==> config.mk <==
export PLATFORM = ihp-sg13g2
export DESIGN_NAME = sccb_master
export DESIGN_NICKNAME = d
export VERILOG_FILES = /design/src/rtl/sccb_master.sv
export SDC_FILE = /design/constraint.sdc
export NUM_CORES = 1
export LEC_CHECK = 0
export BUFFER_PORTS_ARGS = -buffer_cell sg13g2_buf_4
export CAP_MARGIN = 20
export CELL_PAD_IN_SITES_DETAIL_PLACEMENT = 1
export CELL_PAD_IN_SITES_GLOBAL_PLACEMENT = 1
export CORE_MARGIN = 18
export CORE_UTILIZATION = 49
export CTS_BUF_LIST = sg13g2_buf_4 sg13g2_buf_8 sg13g2_buf_16
export DETAILED_ROUTE_END_ITERATION = 7
export GPL_TIMING_DRIVEN = 0
export PLACE_DENSITY_LB_ADDON = 0.1
export SLEW_MARGIN = 25
export SYNTH_ARGS = -nofsm -noshare
export SYNTH_HDL_FRONTEND = slang
export SYNTH_SLANG_ARGS = --single-unit
==> constraint.sdc <==
create_clock -name clk -period 2.6 [get_ports clk]
set_input_delay 0.13 -clock clk [delete_from_list [all_inputs] [get_ports clk]]
set_output_delay 0.13 -clock clk [all_outputs]
set_load 0.05 [all_outputs]
==> src/rtl/sccb_master.sv <==
// SCCB (I2C-like) master for camera register access, quarter-tick bus timing.
// Ports: clk/reset/tick, start+rw+devAddr+regAddr+wrData request,
//        busy/done/ackErr/rdData status, sccbClock/sdaOut/sdaIn pad side.
module sccb_master #(
    parameter bit CHECK_ACK = 1'b1
) (
    input  logic       clk,
    input  logic       reset,
    input  logic       tick,
    input  logic       start,
    input  logic       rw,
    input  logic [6:0] devAddr,
    input  logic [7:0] regAddr,
    input  logic [7:0] wrData,
    output logic       busy,
    output logic       done,
    output logic       ackErr,
    output logic [7:0] rdData,
    output logic       sccbClock,
    output logic       sdaOut,
    input  logic       sdaIn
);

    typedef enum logic [2:0] {
        IDLE,
        START,
        SEND,
        ACK,
        RECV,
        MNACK,
        STOP
    } state_t;

    state_t     state_q, state_d;
    logic [1:0] qcnt_q, qcnt_d;
    logic [2:0] bitcnt_q, bitcnt_d;
    logic [1:0] byte_q, byte_d;
    logic       phase_q, phase_d;
    logic       rw_q, rw_d;
    logic [6:0] dev_q, dev_d;
    logic [7:0] reg_q, reg_d;
    logic [7:0] wr_q, wr_d;
    logic [7:0] rx_q, rx_d;
    logic       ackErr_q, ackErr_d;
    logic [7:0] rdData_q, rdData_d;
    logic       done_q, done_d;
    logic       scl_q, scl_d;
    logic       sda_q, sda_d;

    logic [7:0] tx_byte;
    logic       tx_bit;
    logic       seg_scl;
    logic       seg_sda;
    logic       mid;
    logic       last_q;

    // Byte 0 carries the R/W bit; it is only 1 in the second read phase.
    always_comb begin
        tx_byte = wr_q;
        unique case (byte_q)
            2'd0:    tx_byte = {dev_q, phase_q};
            2'd1:    tx_byte = reg_q;
            default: tx_byte = wr_q;
        endcase
    end

    assign tx_bit = tx_byte[bitcnt_q];
    assign mid    = qcnt_q[0] ^ qcnt_q[1];
    assign last_q = (qcnt_q == 2'd3);

    // Bus level for the current segment quarter.
    always_comb begin
        seg_scl = 1'b1;
        seg_sda = 1'b1;
        unique case (state_q)
            START: begin
                seg_scl = (qcnt_q != 2'd3);
                seg_sda = ~qcnt_q[1];
            end
            SEND: begin
                seg_scl = mid;
                seg_sda = tx_bit;
            end
            ACK, RECV, MNACK: begin
                seg_scl = mid;
                seg_sda = 1'b1;
            end
            STOP: begin
                seg_scl = (qcnt_q != 2'd0);
                seg_sda = qcnt_q[1];
            end
            default: begin
                seg_scl = 1'b1;
                seg_sda = 1'b1;
            end
        endcase
    end

    always_comb begin
        state_d  = state_q;
        qcnt_d   = qcnt_q;
        bitcnt_d = bitcnt_q;
        byte_d   = byte_q;
        phase_d  = phase_q;
        rw_d     = rw_q;
        dev_d    = dev_q;
        reg_d    = reg_q;
        wr_d     = wr_q;
        rx_d     = rx_q;
        ackErr_d = ackErr_q;
        rdData_d = rdData_q;
        done_d   = 1'b0;
        scl_d    = scl_q;
        sda_d    = sda_q;

        if (state_q == IDLE) begin
            scl_d = 1'b1;
            sda_d = 1'b1;
            if (start) begin
                state_d  = START;
                qcnt_d   = 2'd0;
                bitcnt_d = 3'd7;
                byte_d   = 2'd0;
                phase_d  = 1'b0;
                rw_d     = rw;
                dev_d    = devAddr;
                reg_d    = regAddr;
                wr_d     = wrData;
                ackErr_d = 1'b0;
            end
        end else if (tick) begin
            scl_d  = seg_scl;
            sda_d  = seg_sda;
            qcnt_d = qcnt_q + 2'd1;
            unique case (state_q)
                START: begin
                    if (last_q) begin
                        state_d  = SEND;
                        bitcnt_d = 3'd7;
                    end
                end
                SEND: begin
                    if (last_q) begin
                        if (bitcnt_q == 3'd0) begin
                            state_d = ACK;
                        end else begin
                            bitcnt_d = bitcnt_q - 3'd1;
                        end
                    end
                end
                ACK: begin
                    if (qcnt_q == 2'd2 && CHECK_ACK && sdaIn) begin
                        ackErr_d = 1'b1;
                    end
                    if (last_q) begin
                        // Abort, end of write, or end of read phase 1.
                        if (ackErr_q || byte_q == 2'd2 ||
                            (rw_q && !phase_q && byte_q == 2'd1)) begin
                            state_d = STOP;
                        end else if (rw_q && phase_q) begin
                            state_d  = RECV;
                            bitcnt_d = 3'd7;
                        end else begin
                            state_d  = SEND;
                            bitcnt_d = 3'd7;
                            byte_d   = byte_q + 2'd1;
                        end
                    end
                end
                RECV: begin
                    if (qcnt_q == 2'd2) begin
                        rx_d = {rx_q[6:0], sdaIn};
                    end
                    if (last_q) begin
                        if (bitcnt_q == 3'd0) begin
                            state_d = MNACK;
                        end else begin
                            bitcnt_d = bitcnt_q - 3'd1;
                        end
                    end
                end
                MNACK: begin
                    if (last_q) begin
                        state_d = STOP;
                    end
                end
                STOP: begin
                    if (last_q) begin
                        if (rw_q && !phase_q && !ackErr_q) begin
                            state_d = START;
                            phase_d = 1'b1;
                            byte_d  = 2'd0;
                        end else begin
                            state_d = IDLE;
                            done_d  = 1'b1;
                            if (rw_q && !ackErr_q) begin
                                rdData_d = rx_q;
                            end
                        end
                    end
                end
                default: begin
                    state_d = IDLE;
                end
            endcase
        end
    end

    always_ff @(posedge clk) begin
        if (reset) begin
            state_q  <= IDLE;
            qcnt_q   <= 2'd0;
            bitcnt_q <= 3'd0;
            byte_q   <= 2'd0;
            phase_q  <= 1'b0;
            rw_q     <= 1'b0;
            dev_q    <= 7'd0;
            reg_q    <= 8'd0;
            wr_q     <= 8'd0;
            rx_q     <= 8'd0;
            ackErr_q <= 1'b0;
            rdData_q <= 8'd0;
            done_q   <= 1'b0;
            scl_q    <= 1'b1;
            sda_q    <= 1'b1;
        end else begin
            state_q  <= state_d;
            qcnt_q   <= qcnt_d;
            bitcnt_q <= bitcnt_d;
            byte_q   <= byte_d;
            phase_q  <= phase_d;
            rw_q     <= rw_d;
            dev_q    <= dev_d;
            reg_q    <= reg_d;
            wr_q     <= wr_d;
            rx_q     <= rx_d;
            ackErr_q <= ackErr_d;
            rdData_q <= rdData_d;
            done_q   <= done_d;
            scl_q    <= scl_d;
            sda_q    <= sda_d;
        end
    end

    assign busy      = (state_q != IDLE);
    assign done      = done_q;
    assign ackErr    = ackErr_q;
    assign rdData    = rdData_q;
    assign sccbClock = scl_q;
    assign sdaOut    = sda_q;

endmodule

; ---- Yosys cells after proc, flatten, opt, wreduce, memory -nomap -nowiden
; Index checks and enable logic that the tools add are counted.
[word_totals]
ff_bits = 55
in_bits = 29
out_inout_bits = 13
elab_cells = 138
[op_classes]
add_sub_neg = 3
magnitude_cmp = 1
eq_ne = 25
muxes = 51
bitwise_logic = 7
reduce_logical = 36
[op_table]
columns = operator, count
row1 = $mux W3, 21
row2 = $ne A3 B3 Y1 const B, 12
row3 = $mux W2, 10
row4 = $pmux W3 S6, 1
row5 = $pmux W8 S2, 1
row6 = $reduce_and A8 Y1, 2
row7 = $reduce_bool A2 Y1, 7
row8 = $mux W1, 13
row9 = $reduce_and A10 Y1, 1
row10 = $eq A3 B3 Y1 const B, 3
row11 = $pmux W3 S3, 1
row12 = $reduce_and A4 Y1, 2
row13 = $eq A2 B2 Y1 const B, 3
row14 = $eq A3 B2 Y1 const B, 2
row15 = $logic_and A1 B1 Y1, 6
row16 = $logic_not A3 Y1, 2
row17 = $not A1 Y1, 6
row18 = $pmux W1 S3, 2
row19 = $reduce_and A6 Y1, 1
row20 = $reduce_bool A3 Y1, 2
row21 = $reduce_and A5 Y1, 1
row22 = $reduce_or A5 Y1, 1
row23 = $add A2 B1 Y2 const B, 2
row24 = $lt A3 B4 Y1 const B, 1
row25 = other kinds (15), 20

; ---- Depth between registers and ports, before layout
; Gate-level depths: netlist of the first run.
[depth]
depth_word = 9
mapped_depth = 7
ltp_nobuf = 5

; ---- Worst setup path before layout of the first run
; Ideal clock, no wire load.
[synth_timing]
path_type = reg-to-reg
startpoint = reg ackErr_q, in the netlist ackErr
endpoint = reg byte_q[0]
setup_ns = 0.126
arrival_time_ns = 1.039
t_required_ns = 2.474
slack_ns = 1.435
path_stages_with_launch = 6
n_path_buf = 0
period_less_slack_ns = 1.165
cell_sequence = dfrbpq_1 -> nand2b_1 -> nor4_1 -> o21ai_1 -> or4_1 -> a21oi_1
[synth_between]
elab_chain_len = 4
elab_cells_between_ends = 7
classes_between = eq/ne: 2 / reduce/logical: 5
[synth_lines]
columns = element, line_no
row1 = from (decl), 44  ; logic ackErr_q, ackErr_d;
row2 = from (signal assigned), 237  ; ackErr_q <= ackErr_d;
row3 = $logic_not A1 Y1 or $logic_or A1 B1 Y1 (tied branches), "189, 157"
row4 = $logic_and A1 B1 Y1 or $logic_or A1 B1 Y1 (tied branches), "189, 157"
row5 = $ne A3 B3 Y1 (no source line), --
row6 = $reduce_and A8 Y1 (no source line) *, --
row7 = to (signal assigned), 230  ; byte_q <= byte_d;
row8 = to (decl), 37  ; logic [1:0] byte_q, byte_d;
; Every way passes the cells marked *; elsewhere a longest branch is shown, timed or not.
; A chain may end at the register's enable or synchronous reset.

; ---- Final worst setup path of the first run
[layout_timing]
startpoint = reg qcnt_q[0]
endpoint = reg rdData_q[6], in the netlist rdData[6]
[layout_between]
elab_chain_len = 2
[layout_lines]
columns = element, line_no
row1 = from (decl), 35  ; logic [1:0] qcnt_q, qcnt_d;
row2 = from (signal assigned), 228  ; qcnt_q <= qcnt_d;
row3 = $eq A2 B2 Y1, 69  ; assign last_q = (qcnt_q == 2'd3);
row4 = $reduce_and A6 Y1 (no source line), --
row5 = to (signal assigned), 238  ; rdData_q <= rdData_d;
row6 = to (decl), 45  ; logic [7:0] rdData_q, rdData_d;
; Every way passes these cells.

==> qor.txt, run 1 <==
Critical R2R Launch: qcnt_q[0]
Ys Warns: 1
CTS Hold Bufs: 0
Crit Path Class: reg -> reg
effective utilization at floorplan: 50.5%
Final Wtd Congestion: 0.484
Final Skew: 0.00555 ns
CP required: 2.72 ns
maximum clock insertion buffer count: 2
post-synthesis area per instance: 16.0 sq um
DR vias: 2573
max-fanout violation count: 0
Startpoint Class: flip-flop
initial antenna violation count: 0
Chip Width: 140 um
Peak Freq: 588 MHz
TritonCTS Buffers: 9
# Post-CTS Setup Buffers: 0
largest net degree at the start of global routing: 9
commonest cells after routing, fill and taps aside: 73 x nand2_1, 58 x a21oi_1, 55 x dfrbpq_1, 55 x tiehi, 51 x buf_4
Via density: 5.61
Worst Setup End Kind: flip-flop
WL per Instance: 24.5 um
fill cell count: 734
HPWL Detailed: 9.00 mm
die area: 19700 sq um
TritonRoute pass-1 iters: 4
first-pass GRT wire length: 18.0 mm
Worst Hold Launch: wrData[7]
crit path DAT: 1.82 ns
crit path time final: 1.70 ns
DRT antenna net count: 0
Site Rows: 27
Final Core Density: 62.4%
grt ovf: 0
HP Class: in -> reg
synthesized area: 5340 sq um
Max VDD drop: 4.69 mV
Slew headroom: 87.0%
Skew-Pair Late Insertion Delay: 0.24 ns
GRT Resource Usage Total: 8.21%
Tapcells: 0
R2R Path End: rdData[6]
TritonCTS clock tree: done
root buf cell: buf_4
DRT Metal2 WL: 6.43 mm
drt initial violations: 137
Fin. Hold Viols: 0
H-tree depth: 3
Final Cycle Share: 65.5%
worst reg-to-reg setup slack: 0.90 ns
Seq/Total Area, Yosys: 50.5%
Primary FF master, synth: dfrbpq_1
Synth Register Bits: 55
Leak: 0.230 uW
routed wl Metal3: 4.64 mm
CTS resizes: 0
PortBufs: 40
CTS clock-pin slew for the worst setup and hold paths: 0.05 ns
most common cell after layout, fill and taps aside: nand2_1
ANT cells: 0
number of global-route vias before repair: 2772
Reg2Reg Depth: 9
Metal4 Routed Length: 171 um
Area Growth Syn to Fin: 23.6%
max-cap viol count: 0
Synth cell types: 32
worst-path fanout max: 8
Final setup viols: 0
Hold Crit Depth: 3
fin nets: 489
status: finished clean
Die Y: 140 um
Gate Count Post-Synth: 334
WHS Endpoint: wr_q[7]
core area: 10600 sq um
IO Count: 42
final WL: 11.2 mm
Post-Route Setup TNS: 0 ns
RSZ-0062 raised after global routing: false
pwr dens: 333 nW/um^2
fin. max-slew vios: 0
proportion of layout cells with a drive suffix above 1: 13.1%
slew of the pin with the lowest slew margin: 0.327 ns
Residual DRC: 0
Sink Count: 55
-- final cells by class --
| type | instances | area [sq um] | share of cell area [%] |
|---|---|---|---|
| Inverter | 10 | 54.4 | 0.825 |
| Multi-Input combinational cell | 245 | 2400 | 36.3 |
| Clock inverter | 1 | 5.44 | 0.0825 |
| Timing Repair Buffer | 61 | 733 | 11.1 |
| Buffer | 23 | 189 | 2.86 |
| Sequential cell | 55 | 2690 | 40.8 |
| Clock buffer | 9 | 131 | 1.98 |
| Tie cell | 55 | 399 | 6.05 |
-- where the power goes --
| group | switching, uW | total (uW) | internal (uW) |
|---|---|---|---|
| Clock | 178 | 307 | 129 |
| Combinational | 328 | 579 | 252 |
| Sequential | 36.9 | 1310 | 1270 |
| Total | 543 | 2190 | 1650 |
-- worst max-delay path, stage by stage (launching register included) --
cell and delay (ns):
dfrbpq_1 0.18, buf_4 0.09, buf_1 0.17, and2_1 0.16, nand4_1 0.23, nor3_2 0.26, buf_2 0.15, buf_1 0.17
nand2b_1 0.11, a21oi_1 0.06
-- routing by layer --
metal	track usage (%)	vias to the layer above	share of wire [%]
Metal5	0	-	0
Metal4	0	0	1.5
Metal3	11.6	26	41
Metal2	22.7	1164	57
Metal1	-	1383	-
-- flip-flops by register name, indices dropped and copies added (netlist names) --
name / count
dev_q: 7
wr_q: 8
reg_q: 8
state_q: 3
rw_q: 1
ackErr: 1
bitcnt_q: 3
phase_q: 1
rx_q: 8
done: 1
sdaOut: 1
rdData: 8
byte_q: 2
sccbClock: 1
qcnt_q: 2
-- cells in the mapped netlist (all sizes together) (2+ instances only) --
cell type	count	share of area [%]
nor3	8	1.6
nand3	3	0.51
a21oi	58	9.9
a221oi	5	1.4
nor2	14	1.9
a21o	7	1.7
nor2b	5	0.85
nand2	74	10
mux4	4	2.9
buf	23	3.5
mux2	8	2.8
o21ai	10	1.7
dfrbpq	55	50
nand2b	25	4.2
and2	3	0.51
inv	10	1.0
or4	3	0.82
nand4	4	0.82
a22oi	2	0.41
nor4	4	1.0
nand3b	3	0.71
or2	2	0.34
-- stage by stage --
step	hold slack (ns)	cells	instance area (sq um)	total power, uW	setup WS [ns]
finish	0.0581	459	6600	2190	0.898
global route	0.0306	459	6600	2300	0.745
CTS	0.0459	459	6600	2210	0.891
detailed placement	0.292	449	6460	1900	0.920
global placement	0.286	428	6310	1850	1.15
floorplan	0.236	388	5730	1720	1.43
-- worst max path at each step --
stage / to / startpoint / depth (start not counted) / slack (ns)
global route: rdData[4] / qcnt_q[0] / 9 / 0.74
finish: rdData[6] / qcnt_q[0] / 9 / 0.90
floorplan: byte_q[0] / ackErr / 5 / 1.43
CTS: rdData[5] / qcnt_q[0] / 9 / 0.89
detailed placement: rdData[7] / qcnt_q[0] / 9 / 0.92
global placement: rdData[7] / state_q[1] / 6 / 1.15
-- cell families (layout without fill, tap and decap cells) --
group           count (synthesis)  in the layout  synth area share [%]
compound gates                 82             82                  15.0
xor+xnor                        1              1                 0.272
buf+inv                        33            104                  4.55
flops                          55             55                  50.5
mux                            12             12                  5.61
other cells                     1             55                 0.136
simple gates                  150            150                  24.0
Note: power is estimated with default switching activity, not from simulation.
==> run 2: changes to the inputs <==
Settings changed: CORE_UTILIZATION 49 to 41.
Clock period 2.6 ns to 1.4 ns, I/O delays scaled along.
==> qor.txt, run 2 (synthesis gave the netlist of run 1 again) <==
Cell Chain, Critical Path: buf_2, buf_4, and2_2, nand4_1, nor3_2, buf_2, buf_4, nand2_1, a21oi_1 (was buf_4, buf_1, and2_1, nand4_1, nor3_2, buf_2, buf_1, nand2b_1, a21oi_1)
crit path DAT: 1.44 ns (was 1.82 ns)
CTS clock-pin slew for the worst setup and hold paths: 0.05 ns (about the same)
status: finished clean (unchanged)
DRT Metal2 WL: 6.72 mm (was 6.43 mm)
Crit path max-delay family: simple AND/OR/NAND/NOR gates (unchanged)
WHS Endpoint: rw_q (was wr_q[7])
Worst Hold Launch: rw (was wrData[7])
Setup WS pre-CTS: -0.301 ns (was 0.920 ns)
Residual DRC: 0 (unchanged)
TritonCTS Buffers: 9 (unchanged)
slew of the pin with the lowest slew margin: 0.257 ns (was 0.327 ns)
crit path time final: 1.34 ns (was 1.70 ns)
fin. max-slew vios: 0 (unchanged)
Top Metal Used: Metal4 (unchanged)
slowest CP cell: nand4_1 (was nor3_2)
Area Growth Syn to Fin: 32.9% (was 23.6%)
R2R Path End: rdData[6] (unchanged)
root buf cell: buf_4 (unchanged)
first-pass GRT wire length: 18.9 mm (was 18.0 mm)
TritonRoute pass-1 iters: 4 (unchanged)
IO Count: 42 (unchanged)
drt initial violations: 142 (was 137)
Max VDD drop: 6.70 mV (was 4.69 mV)
HPWL Detailed: 9.09 mm (was 9.00 mm)
maximum clock insertion buffer count: 2 (unchanged)
proportion of layout cells with a drive suffix above 1: 15.4% (was 13.1%)
Worst Path Buf+Inv: 4 (unchanged)
Site Rows: 29 (was 27)
WL per Instance: 24.5 um (about the same)
routed wl Metal3: 5.04 mm (was 4.64 mm)
Skew-Pair Late Insertion Delay: 0.24 ns (about the same)
fin nets: 518 (was 489)
largest net degree at the start of global routing: 9 (unchanged)
Multi-input gate area: 2410 sq um (was 2400 sq um)
Worst Setup End Kind: flip-flop (unchanged)
final WL: 11.9 mm (was 11.2 mm)
Crit Path Class: reg -> reg (unchanged)
Metal4 Routed Length: 175 um (was 171 um)
initial antenna violation count: 0 (unchanged)
Slew headroom: 89.7% (was 87.0%)
core area: 12500 sq um (was 10600 sq um)
Die Y: 150 um (was 140 um)
DR vias: 2718 (was 2573)
Chip Width: 150 um (was 140 um)
Startpoint Class: flip-flop (unchanged)
most common cell after layout, fill and taps aside: nand2_1 (unchanged)
Critical R2R Launch: qcnt_q[1] (was qcnt_q[0])
Hold Crit Depth: 3 (unchanged)
Leak: 0.327 uW (was 0.230 uW)
Register Area: 2690 sq um (unchanged)
Design Power: 4180 uW (was 2190 uW)
number of global-route vias before repair: 2983 (was 2772)
max-fanout violation count: 0 (unchanged)
Via density: 5.57 (was 5.61)
PortBufs: 40 (unchanged)
Tapcells: 0 (unchanged)
GRT Resource Usage Total: 7.53% (was 8.21%)
Fin. Hold Viols: 0 (unchanged)
Final Cycle Share: 95.6% (was 65.5%)
HP Class: in -> reg (unchanged)
pwr dens: 590 nW/um^2 (was 333 nW/um^2)
H-tree depth: 3 (unchanged)
worst reg-to-reg setup slack: 0.06 ns (was 0.90 ns)
Reg2Reg Depth: 9 (unchanged)
max-cap viol count: 0 (unchanged)
TritonCTS clock tree: done (unchanged)
Final Skew: 0.00656 ns (was 0.00555 ns)
ANT cells: 0 (unchanged)
Sink Count: 55 (unchanged)
PnR worst setup slack: 0.0610 ns (was 0.898 ns)
Peak Freq: 747 MHz (was 588 MHz)
slowest stage delay, CP: 0.20 ns (was 0.26 ns)
grt ovf: 0 (unchanged)
die area: 22500 sq um (was 19700 sq um)
DRT antenna net count: 0 (unchanged)
effective utilization at floorplan: 42.8% (was 50.5%)
CP required: 1.51 ns (was 2.72 ns)
commonest cells after routing, fill and taps aside: 73 x nand2_1, 58 x a21oi_1, 57 x buf_4 (was 73 x nand2_1, 58 x a21oi_1, 55 x dfrbpq_1, 55 x tiehi, 51 x buf_4)
worst-path fanout max: 8 (unchanged)
Final Wtd Congestion: 0.477 (was 0.484)
Final setup viols: 0 (unchanged)
fill cell count: 846 (was 734)
## run 2: how the worst max path moves through the flow
stage,depth (start not counted),end,start,slack [ns]
2_1_floorplan,5,byte_q[0],ackErr,0.23
3_3_place_gp,6,rdData[6],state_q[1],-0.06
3_5_place_dp,9,rdData[7],qcnt_q[0],-0.30
4_1_cts,8,rw_q,state_q[0],0.001
5_1_grt,9,rdData[4],qcnt_q[1],-0.03
6_report,9,rdData[6],qcnt_q[1],0.06
## run 2: area by class of cell
type                       count  share of cell area (%)
clock buffer                   9                    1.84
timing repair buffer          92                    17.3
inverter                      10                   0.767
tie                           55                    5.63
multi-input combinational    245                    34.0
clock inverter                 1                  0.0767
buffer                        21                    2.46
sequential                    55                    38.0
## run 2: where the power goes
part / switching (uW) / internal [uW]
clock network: 334 / 240
registers: 94.1 / 2360
logic: 601 / 552
## run 2: what timing repair did
item	CTS	global route
pin swaps	4	3
hold buffers	19	3
endpoints found under the setup margin	33	39
gates resized for setup	7	15
hold endpoints to repair	19	3
setup buffers	7	3
## run 2: per-stage QoR
step / setup TNS [ns] / util [%] / std cells / instance area (sq um) / hold slack [ns]
2_1_floorplan: 0 / - / 388 / 5730 / 0.176
3_3_place_gp: -0.314 / 50.6 / 428 / 6310 / 0.241
3_5_place_dp: -3.61 / 51.8 / 449 / 6460 / 0.245
4_1_cts: 0 / 55.8 / 483 / 6960 / 0.000935
5_1_grt: -0.0770 / 56.9 / 488 / 7090 / 0.00112
6_report: 0 / 56.9 / 488 / 7090 / 0.0115
## run 2: tightest hold or removal path: cells and delay by family
family          cells  cell delay [ns]
simple gates        1             0.04
compound gates      1             0.05
buf+inv             1             0.06
## run 2: per-layer routing
metal	track usage, %	up-vias
Metal5	0	-
Metal4	0	0
Metal3	11.7	34
Metal2	19.3	1237
Metal1	-	1447
